## src/rtl/pmem_arbiter_pkg.sv

```systemverilog
// rtl/pmem_arbiter_pkg.sv - shared types for the physical-memory arbiter
package pmem_arbiter_pkg;

    typedef logic [15:0]  lc3b_word;
    typedef logic [127:0] lc3b_pmem_line;

    typedef enum logic [1:0] {
        ARB_IDLE    = 2'd0,
        ARB_SERVE_I = 2'd1,
        ARB_SERVE_D = 2'd2
    } pmem_arb_state_t;

endpackage

```

## src/rtl/pmem_arbiter.sv

```systemverilog
// rtl/pmem_arbiter.sv - single-port pmem arbiter between I-cache and D-cache
module pmem_arbiter
    import pmem_arbiter_pkg::*;
#(
    parameter int LINE_W   = 128,
    parameter int MAX_WAIT = 8
) (
    input  logic              clk,
    input  logic              reset_n,
    input  logic              icache_pmem_read,
    input  logic [15:0]       icache_pmem_address,
    output logic [LINE_W-1:0] icache_pmem_rdata,
    output logic              icache_pmem_resp,
    input  logic              dcache_pmem_read,
    input  logic              dcache_pmem_write,
    input  logic [15:0]       dcache_pmem_address,
    input  logic [LINE_W-1:0] dcache_pmem_wdata,
    output logic [LINE_W-1:0] dcache_pmem_rdata,
    output logic              dcache_pmem_resp,
    output logic              pmem_read,
    output logic              pmem_write,
    output logic [15:0]       pmem_address,
    output logic [LINE_W-1:0] pmem_wdata,
    input  logic [LINE_W-1:0] pmem_rdata,
    input  logic              pmem_resp,
    output logic [1:0]        arb_state
);

    localparam logic [7:0] WAIT_SAT = 8'(MAX_WAIT);

    pmem_arb_state_t   state, state_next;
    logic [7:0]        icache_wait;
    lc3b_word          lat_addr;
    logic [LINE_W-1:0] lat_wdata;
    logic              lat_read, lat_write;
    logic [LINE_W-1:0] i_rdata_q, d_rdata_q;
    logic              i_req, d_req, grant_i, grant_d;
    logic              i_done, d_done, serving;

    assign i_req = icache_pmem_read;
    assign d_req = dcache_pmem_read | dcache_pmem_write;

    always_comb begin
        state_next = state;
        grant_i    = 1'b0;
        grant_d    = 1'b0;
        case (state)
            ARB_IDLE: begin
                // D-cache holds the older instruction, so it wins ties unless I is starving
                if (i_req && (!d_req || icache_wait == WAIT_SAT)) begin
                    grant_i    = 1'b1;
                    state_next = ARB_SERVE_I;
                end else if (d_req) begin
                    grant_d    = 1'b1;
                    state_next = ARB_SERVE_D;
                end
            end
            ARB_SERVE_I, ARB_SERVE_D: begin
                if (pmem_resp) state_next = ARB_IDLE;
            end
            default: state_next = ARB_IDLE;
        endcase
    end

    always_ff @(posedge clk or negedge reset_n) begin
        if (!reset_n) state <= ARB_IDLE;
        else          state <= state_next;
    end

    always_ff @(posedge clk or negedge reset_n) begin
        if (!reset_n) begin
            lat_addr  <= '0;
            lat_wdata <= '0;
            lat_read  <= 1'b0;
            lat_write <= 1'b0;
        end else if (grant_i) begin
            lat_addr  <= icache_pmem_address;
            lat_wdata <= '0;
            lat_read  <= 1'b1;
            lat_write <= 1'b0;
        end else if (grant_d) begin
            lat_addr  <= dcache_pmem_address;
            lat_wdata <= dcache_pmem_wdata;
            lat_read  <= !dcache_pmem_write;
            lat_write <= dcache_pmem_write;
        end
    end

    always_ff @(posedge clk or negedge reset_n) begin
        if (!reset_n)
            icache_wait <= '0;
        else if (grant_i)
            icache_wait <= '0;
        else if (i_req && state != ARB_SERVE_I && icache_wait != WAIT_SAT)
            icache_wait <= icache_wait + 8'd1;
    end

    assign serving = (state != ARB_IDLE);
    assign i_done  = (state == ARB_SERVE_I) && pmem_resp;
    assign d_done  = (state == ARB_SERVE_D) && pmem_resp;

    // Each side keeps showing its last delivered line between transactions
    always_ff @(posedge clk or negedge reset_n) begin
        if (!reset_n) begin
            i_rdata_q <= '0;
            d_rdata_q <= '0;
        end else begin
            if (i_done) i_rdata_q <= pmem_rdata;
            if (d_done) d_rdata_q <= pmem_rdata;
        end
    end

    assign pmem_read         = serving && lat_read;
    assign pmem_write        = serving && lat_write;
    assign pmem_address      = lat_addr;
    assign pmem_wdata        = lat_wdata;
    assign icache_pmem_resp  = i_done;
    assign dcache_pmem_resp  = d_done;
    assign icache_pmem_rdata = i_done ? pmem_rdata : i_rdata_q;
    assign dcache_pmem_rdata = d_done ? pmem_rdata : d_rdata_q;
    assign arb_state         = state;

endmodule

```

## config.mk

```make
export PLATFORM = asap7
export DESIGN_NAME = pmem_arbiter
export DESIGN_NICKNAME = d
export VERILOG_FILES = /design/src/rtl/pmem_arbiter_pkg.sv /design/src/rtl/pmem_arbiter.sv
export SDC_FILE = /design/constraint.sdc
export NUM_CORES = 1
export LEC_CHECK = 0
export BUFFER_PORTS_ARGS = -buffer_cell BUFx4_ASAP7_75t_R
export CAP_MARGIN = 25
export CORE_AREA = 1 1 20.6 30.5
export CORNER = WC
export CTS_BUF_LIST = BUFx8_ASAP7_75t_R
export DETAILED_ROUTE_END_ITERATION = 10
export DIE_AREA = 0 0 21.6 31.5
export HOLD_SLACK_MARGIN = 5.0
export PLACE_DENSITY_LB_ADDON = 0.1
export SETUP_SLACK_MARGIN = 5.0
export SLEW_MARGIN = 0
export SYNTH_ARGS = -nofsm -noshare
export SYNTH_HDL_FRONTEND = slang
export SYNTH_SLANG_ARGS = --single-unit
```

## constraint.sdc

```tcl
# times in ps, capacitances in fF
create_clock -name clk -period 640 [get_ports clk]
set_input_delay 32 -clock clk [delete_from_list [all_inputs] [get_ports clk]]
set_output_delay 32 -clock clk [all_outputs]
set_load 5 [all_outputs]
```

==> impl_metrics.toml, run 1 <==
[drt]
drtAntennaViolNets = 0
drt_wl_total_um = 8422
viasPerCell = 6.545
drt_first_iter_violations = 440
drc = 0
first_pass_iters = 4
vias = 23321
wl_per_cell_um = 2.364

[die]
die_area_um2 = 680.4
die_y_um = 31.50
num_rows = 108
initial_core_util_pct = 44.79
die_w_um = 21.60
core_area_um2 = 570.0
ios = 700

[pwr]
power.density_nw_per_um2 = 9623
peakVddDrop_v = 0.002999
p_leak_nw = 4214

[clock_tree]
cts_tree = "done"
clk_path_buf_depth = 3
clock_sinks = 412
path_clk_slew_ps = 23
h-tree-depth = 2
clock_latency_ps = 122
cts_root_buf = "BUFx8"
cts_buffers = 48

[global_route]
grt_pass1_wl_um = 12080
grt_max_degree = 87
grt_pass1_vias = 20527
grt_usage_pct = 14.16
gr-total-overflow = 0

[final_layout]
nFillCells = 2500
drive_above_1_share_pct = 59.19
diodes = 0
final_cell_count_no_fill = 3563
nets = 3606
syn_to_final_growth_pct = 61.70

[timing]
post-route-period-util_pct = 99.66
fmax_mhz = 1568
maxSlewHeadroom_pct = 7.378
skew_ps = 7.576
tns_ps = 0
hold_viol_final = 0
min_period_ps = 637.8
setup_viol = 0
fin_ws_ps = 2.153
worst_pin_slew_ps = 296.4
drv_slew = 0
rsz0062_at_grt = "true"

[yosys]
synthArstFlopShare_pct = 100.0
synthFlopType = "DFFASRHQNx1"
synth_cell_types = 34
syn_inst = 1446
netlist_area_um2 = 255.3
yosys_warnings = 1
ys_seq_elements = 412
seq_area_frac_synth_pct = 61.18
syn_avg_cell_area_um2 = 0.1766

[critical_path]
path_cells = "INVx3 -> OR3x1 -> BUFx6f -> NAND2x1 -> OA21x2 -> BUFx4"
critPathCaptureType = "primary output"
worstSetupPathType = "reg -> out"
worst_path_max_delay_cell = "DFFASRHQNx1"
crit_path_max_incr_delay_ps = 103
cp.arrival_ps = 606
start_kind = "register"
crit_path_max_fanout = 66
cp.required_ps = 608

[placed_design]
port-buffer-count = 699
gp_congestion = 0.5993
dp_hpwl_um = 5736
place_inst = 2703
post-place-ws_ps = 126.9

[status]
outcome = "finished clean"

[worst_hold_path]
hold_class = "in -> async"

[flow_run]
maxCapViolations = 0
==> cell usage in the layout, fill, tap and decap left out, types with 4 or more instances in the layout <==
cell type	instances
AO22x2	120
BUFx3	8
OR3x1	15
OA21x2	257
AO21x1	12
BUFx5	4
INVx1	173
OR4x1	9
AOI21x1	25
OAI21x1	4
NOR2x1	4
BUFx6f	11
DFFASRHQNx1	412
BUFx4	698
AOI22x1	12
AND4x1	5
INVx2	6
TIEHIx1	412
BUFx2	786
NAND2x2	7
BUFx8	63
AND2x2	4
NAND2x1	257
AND3x1	17
OA211x2	5
AO22x1	8
==> final timing paths <==
kind / from / cells after the start / end / slack (ps)
max in group asynchronous: reset_n / 4 / pmem_wdata[71]$_DFFE_PN0P_ / 522
min in group clk: pmem_rdata[104] / 4 / i_rdata_q[104]$_DFF_PN0_ / 14
setup reg to reg: arb_state[1]$_DFFE_PN0P_ / 8 / pmem_address[1]$_DFFE_PN0P_ / 70
hold reg to reg: d_rdata_q[57]$_DFF_PN0_ / 2 / d_rdata_q[57]$_DFF_PN0_ / 97
setup / recovery: arb_state[1]$_DFFE_PN0P_ / 6 / icache_pmem_rdata[127] / 2
hold / removal: reset_n / 4 / d_rdata_q[48]$_DFF_PN0_ / 8
==> through the flow <==
stage / hold WS, ps / cell area (µm²) / utilization, % / total power (W)
global route: 3.603 / 412.8 / 72.42 / 0.004074
finish: 8.134 / 412.8 / 72.42 / 0.003972
CTS: -47.43 / 396.9 / 69.63 / 0.003913
floorplan: 3.752 / 273.3 / - / 0.002596
global placement: 51.19 / 343.9 / 60.32 / 0.003272
detailed placement: 54.59 / 343.9 / 60.32 / 0.003286
==> cells in the mapped netlist, drive strengths merged (2+ instances only) <==
master,n,area share [%]
AOI22,12,0.69
NOR2,4,0.14
OR4,10,0.41
OR5,2,0.097
NAND2,264,9.1
DFFASRHQN,412,61
AO31,2,0.18
INV,158,2.7
AOI21,25,1.1
AND2,4,0.14
OR3,15,0.51
AO21,13,0.45
BUF,104,4.2
OAI21,4,0.18
AND4,5,0.20
AO22,128,7.3
AND3,17,0.58
OA21,257,10
OA211,5,0.23
==> where the power goes <==
group	switching, W	internal, W	leakage [nW]
Combinational	0.00124	0.00108	2950
Sequential	0.000126	0.00105	1050
Clock	0.000210	0.000261	215
Total	0.00158	0.00239	4210
==> flip-flops by register name, summed over array words and instances, names as in the netlist <==
name	count
lat_read	1
i_rdata_q	128
pmem_wdata	128
lat_write	1
pmem_address	16
arb_state	2
d_rdata_q	128
icache_wait	8
==> cell families (layout without fill, tap and decap cells) <==
kind of cell / count (synthesis) / in the layout / synth area share, %
buffers and inverters: 262 / 1752 / 6.956
DFF: 412 / 412 / 61.18
xor gates and xnor gates: 1 / 1 / 0.06282
AOI/OAI and AO/OA: 447 / 447 / 20.50
other: 1 / 412 / 0.01713
and+or+nand+nor: 323 / 323 / 11.29
==> area by class of cell <==
type	count	area (µm²)	area share, %
sequential	412	156.2	37.83
timing repair buffer	1509	131.7	31.91
multi-input combinational	771	81.68	19.79
tie	412	18.02	4.365
clock buffer	62	10.85	2.628
inverter	158	6.955	1.685
tap	216	6.299	1.526
clock inverter	23	1.108	0.2684
==> what timing repair did <==
| action | in CTS | in global routing |
|---|---|---|
| endpoints found under the hold margin | 482 | 220 |
| setup buffers | 3 | 0 |
| hold buffers | 559 | 213 |
| endpoints found under the setup margin | 97 | 23 |
| pin swaps | 0 | 0 |
==> worst max-delay path, delay by kind of cell, from the launching register on <==
kind | cells | cell delay [ps]
AO/OA/AOI/OAI | 1 | 47
AND/OR/NAND/NOR | 2 | 126
buffers and inverters | 3 | 123
flip-flops | 1 | 103
==> routing by layer <==
layer	wire length [µm]	share of wire [%]	track usage, %	vias to the layer above
M1	-	-	-	8094
M2	2517	30	30.26	12645
M3	4034	48	27.71	2221
M4	1534	18	8.511	353
M5	328	3.9	3.701	8
M6	7	0.083	0.08418	0
M7	0	0	0	-
No activity file was read; power rests on OpenSTA's default activity.
==> inputs of run 2 (changes only) <==
--- a/config.mk
+++ b/config.mk
@@ -14,6 +14,7 @@
 export DIE_AREA = 0 0 21.6 31.5
 export HOLD_SLACK_MARGIN = 5.0
 export PLACE_DENSITY_LB_ADDON = 0.1
+export RECOVER_POWER = 50
 export SETUP_SLACK_MARGIN = 5.0
 export SLEW_MARGIN = 0
 export SYNTH_ARGS = -nofsm -noshare
==> impl_metrics.toml, run 2 (same netlist as run 1, synthesis figures left out) <==
[drt]
first_pass_iters = 4
viasPerCell = 6.544
drtAntennaViolNets = 0
drt_wl_total_um = 8416
drc = 0
vias = 23317
wl_per_cell_um = 2.362
drt_first_iter_violations = 408

[critical_path]
cp.depth = 6
crit_path_max_fanout = 66
worst_path_max_delay_cell = "DFFASRHQNx1"
crit_path_max_incr_delay_ps = 103
start_kind = "register"
worstSetupPathType = "reg -> out"
crit_family = "buffers and inverters"
r2r_cells = 6
cp_num_buf_inv = 3
cp.required_ps = 608
cp.arrival_ps = 599
critPathCaptureType = "primary output"
path_cells = "INVx3 -> OR3x1 -> BUFx6f -> NAND2x1 -> OA21x2 -> BUFx4"

[final_layout]
nets = 3606
final_cell_count_no_fill = 3563
final_area_um2 = 412.2
layout_common_cells = "BUFx2, BUFx4, DFFASRHQNx1, TIEHIx1"
syn_to_final_growth_pct = 61.46
nFillCells = 2505
final_common_cell = "BUFx2"
drive_above_1_share_pct = 59.16
diodes = 0

[clock_tree]
h-tree-depth = 2
clock_sinks = 412
path_clk_slew_ps = 23
clock_latency_ps = 122
cts_root_buf = "BUFx8"
cts_buffers = 48
clk_path_buf_depth = 3
cts_tree = "done"

[pwr]
finalPower_w = 0.003971
peakVddDrop_v = 0.002997
power.density_nw_per_um2 = 9635
p_leak_nw = 4202

[worst_hold_path]
hold_class = "in -> reg"
holdPathStages = 4

[timing]
setup_viol = 0
tns_ps = 0
hold_viol_final = 0
worst_pin_slew_ps = 591.9
post-route-period-util_pct = 98.63
maxSlewHeadroom_pct = -84.96
fmax_mhz = 1584
rsz0062_at_grt = "true"
drv_slew = 290
min_period_ps = 631.2
fin_ws_ps = 8.777
skew_ps = 7.278

[die]
die_y_um = 31.50
die_area_um2 = 680.4
ios = 700
core_area_um2 = 570.0
num_rows = 108
initial_core_util_pct = 44.79
die_w_um = 21.60

[global_route]
grt_max_degree = 87
grt_pass1_vias = 20527
grt_usage_pct = 14.16
gr-total-overflow = 0
grt_pass1_wl_um = 12080

[status]
outcome = "finished, violations left"
failed_checks = "max-slew violations"

[placed_design]
post-place-ws_ps = 126.9
placed_area_um2 = 343.9
gp_congestion = 0.5993
place_inst = 2703
port-buffer-count = 699
dp_hpwl_um = 5736

[flow_run]
maxCapViolations = 0
==> run 2: worst paths after layout <==
path,startpoint,to,slack [ps]
max in group asynchronous,reset_n,pmem_wdata[66]$_DFFE_PN0P_,342
min,pmem_rdata[2],d_rdata_q[2]$_DFF_PN0_,14
min reg2reg,d_rdata_q[57]$_DFF_PN0_,d_rdata_q[57]$_DFF_PN0_,97
min in group asynchronous,reset_n,d_rdata_q[50]$_DFF_PN0_,65
max,arb_state[1]$_DFFE_PN0P_,icache_pmem_rdata[127],9
max reg2reg,icache_wait[5]$_DFFE_PN0P_,pmem_wdata[12]$_DFFE_PN0P_,64
==> run 2: final cells by class <==
class                   count  area [µm²]  area share [%]
clock buffers              62       10.85           2.632
clock inverters            23       1.108          0.2688
well taps                 216       6.299           1.528
inverters                 158       6.955           1.687
multi-input cells         771       81.50           19.77
tie cells                 412       18.02           4.372
flip-flops and latches    412       156.2           37.89
repair buffers           1509       131.3           31.85
==> run 2: per-layer routing <==
layer  vias to the layer above  global-route usage (%)  wire [µm]
M7                           -                       0          0
M6                           0                 0.08418          5
M5                           8                   3.701        330
M4                         357                   8.511       1536
M3                        2224                   27.71       4036
M2                       12634                   30.26       2506
M1                        8094                       -          -
==> run 2: report_power, final <==
part	internal [W]	switching [W]	total, W	leakage (nW)
Sequential	0.00106	0.000126	0.00118	1050
Combinational	0.00107	0.00124	0.00232	2940
Clock	0.000261	0.000210	0.000471	215
Total	0.00239	0.00158	0.00397	4200
==> run 2: worst reg2reg max path, stage by stage, from the launching register on <==
cell	delay, ps
DFFASRHQNx1	121
AND4x1	60
AND5x1	105
AOI21x1	95
BUFx5	96
AO22x2	60
BUFx2	31
==> run 2: through the flow <==
step           hold slack [ps]  util, %
4_1_cts                 -47.43    69.63
3_5_place_dp             54.59    60.32
2_1_floorplan            3.752        -
3_3_place_gp             51.19    60.32
6_report                 14.36    72.31
5_1_grt                  4.707    72.31
==> run 2: timing repair <==
item	CTS	global route
hold buffers	559	213
hold endpoints to repair	482	220
setup buffers	3	0
setup endpoints to repair	97	23
cloned	0	0
==> inputs of run 3 (changes only) <==
--- a/config.mk
+++ b/config.mk
@@ -5,6 +5,7 @@
 export SDC_FILE = /design/constraint.sdc
 export NUM_CORES = 1
 export LEC_CHECK = 0
+export ABC_AREA = 1
 export BUFFER_PORTS_ARGS = -buffer_cell BUFx4_ASAP7_75t_R
 export CAP_MARGIN = 25
 export CORE_AREA = 1 1 20.6 30.5
==> impl_metrics.toml, run 3 <==
[pwr]
internal_power_w = 0.002187
seqPwrFrac_pct = 32.0
switching_share_pct = 42.16
clkPwrFrac_pct = 12.0
netSwitchingPower_w = 0.001597
peakVddDrop_v = 0.003146
combPwrFrac_pct = 56.0
p_leak_nw = 4138
power.density_nw_per_um2 = 9173

[clock_tree]
cts_buffers = 47
h-tree-depth = 2
cts_root_buf = "BUFx8"
path_clk_slew_ps = 22
clk_path_buf_depth = 3
cts_tree = "done"
clock_latency_ps = 127
clock_sinks = 412

[drt]
drc = 0
drt_first_iter_violations = 617
first_pass_iters = 4
viasPerCell = 6.324
drtAntennaViolNets = 0
vias = 23303
drt_wl_total_um = 8279
wl_per_cell_um = 2.247

[critical_path]
worst_path_max_delay_cell = "DFFASRHQNx1"
crit_family = "buffers and inverters"
cp_num_buf_inv = 4
start_kind = "register"
worstSetupPathType = "reg -> out"
cp.arrival_ps = 579
cp.required_ps = 608
critPathCaptureType = "primary output"
crit_path_max_fanout = 20
crit_path_max_incr_delay_ps = 115
path_cells = "INVx2 -> AND3x1 -> BUFx6f -> BUFx2 -> NOR2x1 -> AO21x1 -> BUFx4"

[yosys]
synthFlopType = "DFFASRHQNx1"
synth_cell_types = 27
synth.top_cell.area_share_pct = 61.18
netlist_area_um2 = 255.3
syn_avg_cell_area_um2 = 0.1645
syn_inst = 1552
yosysMostFrequentCell = "DFFASRHQNx1"
ys_seq_elements = 412
synthArstFlopShare_pct = 100.0
synthTopCellsByCount = "DFFASRHQNx1, INVx1, NOR2x1"
yosys_warnings = 1
seq_area_frac_synth_pct = 61.18
synth.top_cells.by_area = "DFFASRHQNx1, NOR2x1, AO21x1"
yosys.area.top_type = "DFFASRHQNx1"

[die]
die_w_um = 21.60
die_area_um2 = 680.4
num_rows = 108
die_y_um = 31.50
initial_core_util_pct = 44.79
core_area_um2 = 570.0
ios = 700

[global_route]
grt_usage_pct = 13.83
grt_pass1_vias = 20775
grt_max_degree = 85
grt_pass1_wl_um = 11850
gr-total-overflow = 0

[final_layout]
drive_above_1_share_pct = 46.07
layout_common_cells = "BUFx2, BUFx4, DFFASRHQNx1, TIEHIx1, INVx1"
nFillCells = 2515
syn_to_final_growth_pct = 61.75
final_common_cell = "BUFx2"
nets = 3732
diodes = 0

[flow_run]
maxCapViolations = 0

[placed_design]
port-buffer-count = 699
gp_congestion = 0.6085
dp_hpwl_um = 5673
post-place-ws_ps = 98.06

[timing]
post-route-period-util_pct = 95.50
maxSlewHeadroom_pct = -80.20
setup_viol = 0
fin_ws_ps = 28.79
tns_ps = 0
drv_slew = 284
worst_pin_slew_ps = 576.6
hold_viol_final = 0
rsz0062_at_grt = "false"
min_period_ps = 611.2
fmax_mhz = 1636
skew_ps = 13.94

[status]
failed_checks = "max-slew violations"
outcome = "finished, violations left"

[worst_hold_path]
hold_class = "in -> reg"
==> run 3: cells by family after synthesis <==
family,Yosys count,synth area share [%]
flip-flops,412,61.18
buffers and inverters,381,8.961
XOR/XNOR,1,0.06282
AO/OA/AOI/OAI,437,18.65
other,1,0.01713
AND/OR/NAND/NOR,320,11.14
==> run 3: path summary, 6_finish.rpt <==
| path | start | to | slack, ps | depth (start not counted) |
|---|---|---|---|---|
| min in group asynchronous | reset_n | pmem_wdata[66]$_DFFE_PN0P_ | 44 | 4 |
| max reg2reg | arb_state[1]$_DFFE_PN0P_ | pmem_address[2]$_DFFE_PN0P_ | 35 | 8 |
| max | arb_state[1]$_DFFE_PN0P_ | dcache_pmem_rdata[39] | 29 | 7 |
| max in group asynchronous | reset_n | i_rdata_q[123]$_DFF_PN0_ | 343 | 4 |
| min reg2reg | pmem_wdata[59]$_DFFE_PN0P_ | pmem_wdata[59]$_DFFE_PN0P_ | 83 | 1 |
| min | icache_pmem_address[10] | pmem_address[10]$_DFFE_PN0P_ | 11 | 5 |
==> run 3: area by class of cell <==
class / count / area [µm²] / area share [%]
Multi-Input combinational cell: 758 / 76.31 / 18.48
Timing Repair Buffer: 1519 / 132.2 / 32.02
Inverter: 288 / 12.63 / 3.058
Tap cell: 216 / 6.299 / 1.525
Clock buffer: 58 / 10.15 / 2.457
Tie cell: 412 / 18.02 / 4.364
Sequential cell: 412 / 156.2 / 37.82
Clock inverter: 22 / 1.123 / 0.2719
==> run 3: power groups by stage <==
stage	sequential, W	combinational [W]	clock [W]
after floorplan	0.00120	0.00133	0
after global placement	0.00121	0.00200	0
after detailed placement	0.00122	0.00201	0
after CTS	0.00121	0.00209	0.000455
after global routing	0.00123	0.00219	0.000476
final	0.00121	0.00212	0.000454
==> run 3: layer usage <==
layer	up-vias	routed length [µm]	share of wire (%)	track usage [%]
M6	2	0	0	0
M2	12500	2429	29	28.83
M3	2158	4004	48	27.71
M5	6	408	4.9	4.005
M1	8254	-	-	-
M4	383	1436	17	7.880
M7	-	0	0	0
==> run 3: what timing repair did <==
action | 4_1_cts | 5_1_grt
endpoints found under the hold margin | 466 | 179
endpoints found under the setup margin | 166 | 199
hold buffers | 582 | 194
setup buffers | 0 | 1
==> run 3: worst min-delay path: stages <==
cell     delay [ps]
BUFx2            24
BUFx4            38
NAND2x1          20
AOI21x1          15
BUFx2            27
==> run 3: through the flow <==
step | power, W | util [%] | hold WS, ps | instances | instance area (µm²)
2_1_floorplan | 0.002524 | - | 3.752 | 1963 | 273.3
3_3_place_gp | 0.003215 | 60.51 | 51.48 | 2828 | 344.9
3_5_place_dp | 0.003229 | 60.51 | 48.74 | 2828 | 344.9
4_1_cts | 0.003751 | 69.97 | -47.55 | 3490 | 398.9
5_1_grt | 0.003889 | 72.44 | 4.800 | 3685 | 412.9
6_report | 0.003788 | 72.44 | 10.73 | 3685 | 412.9
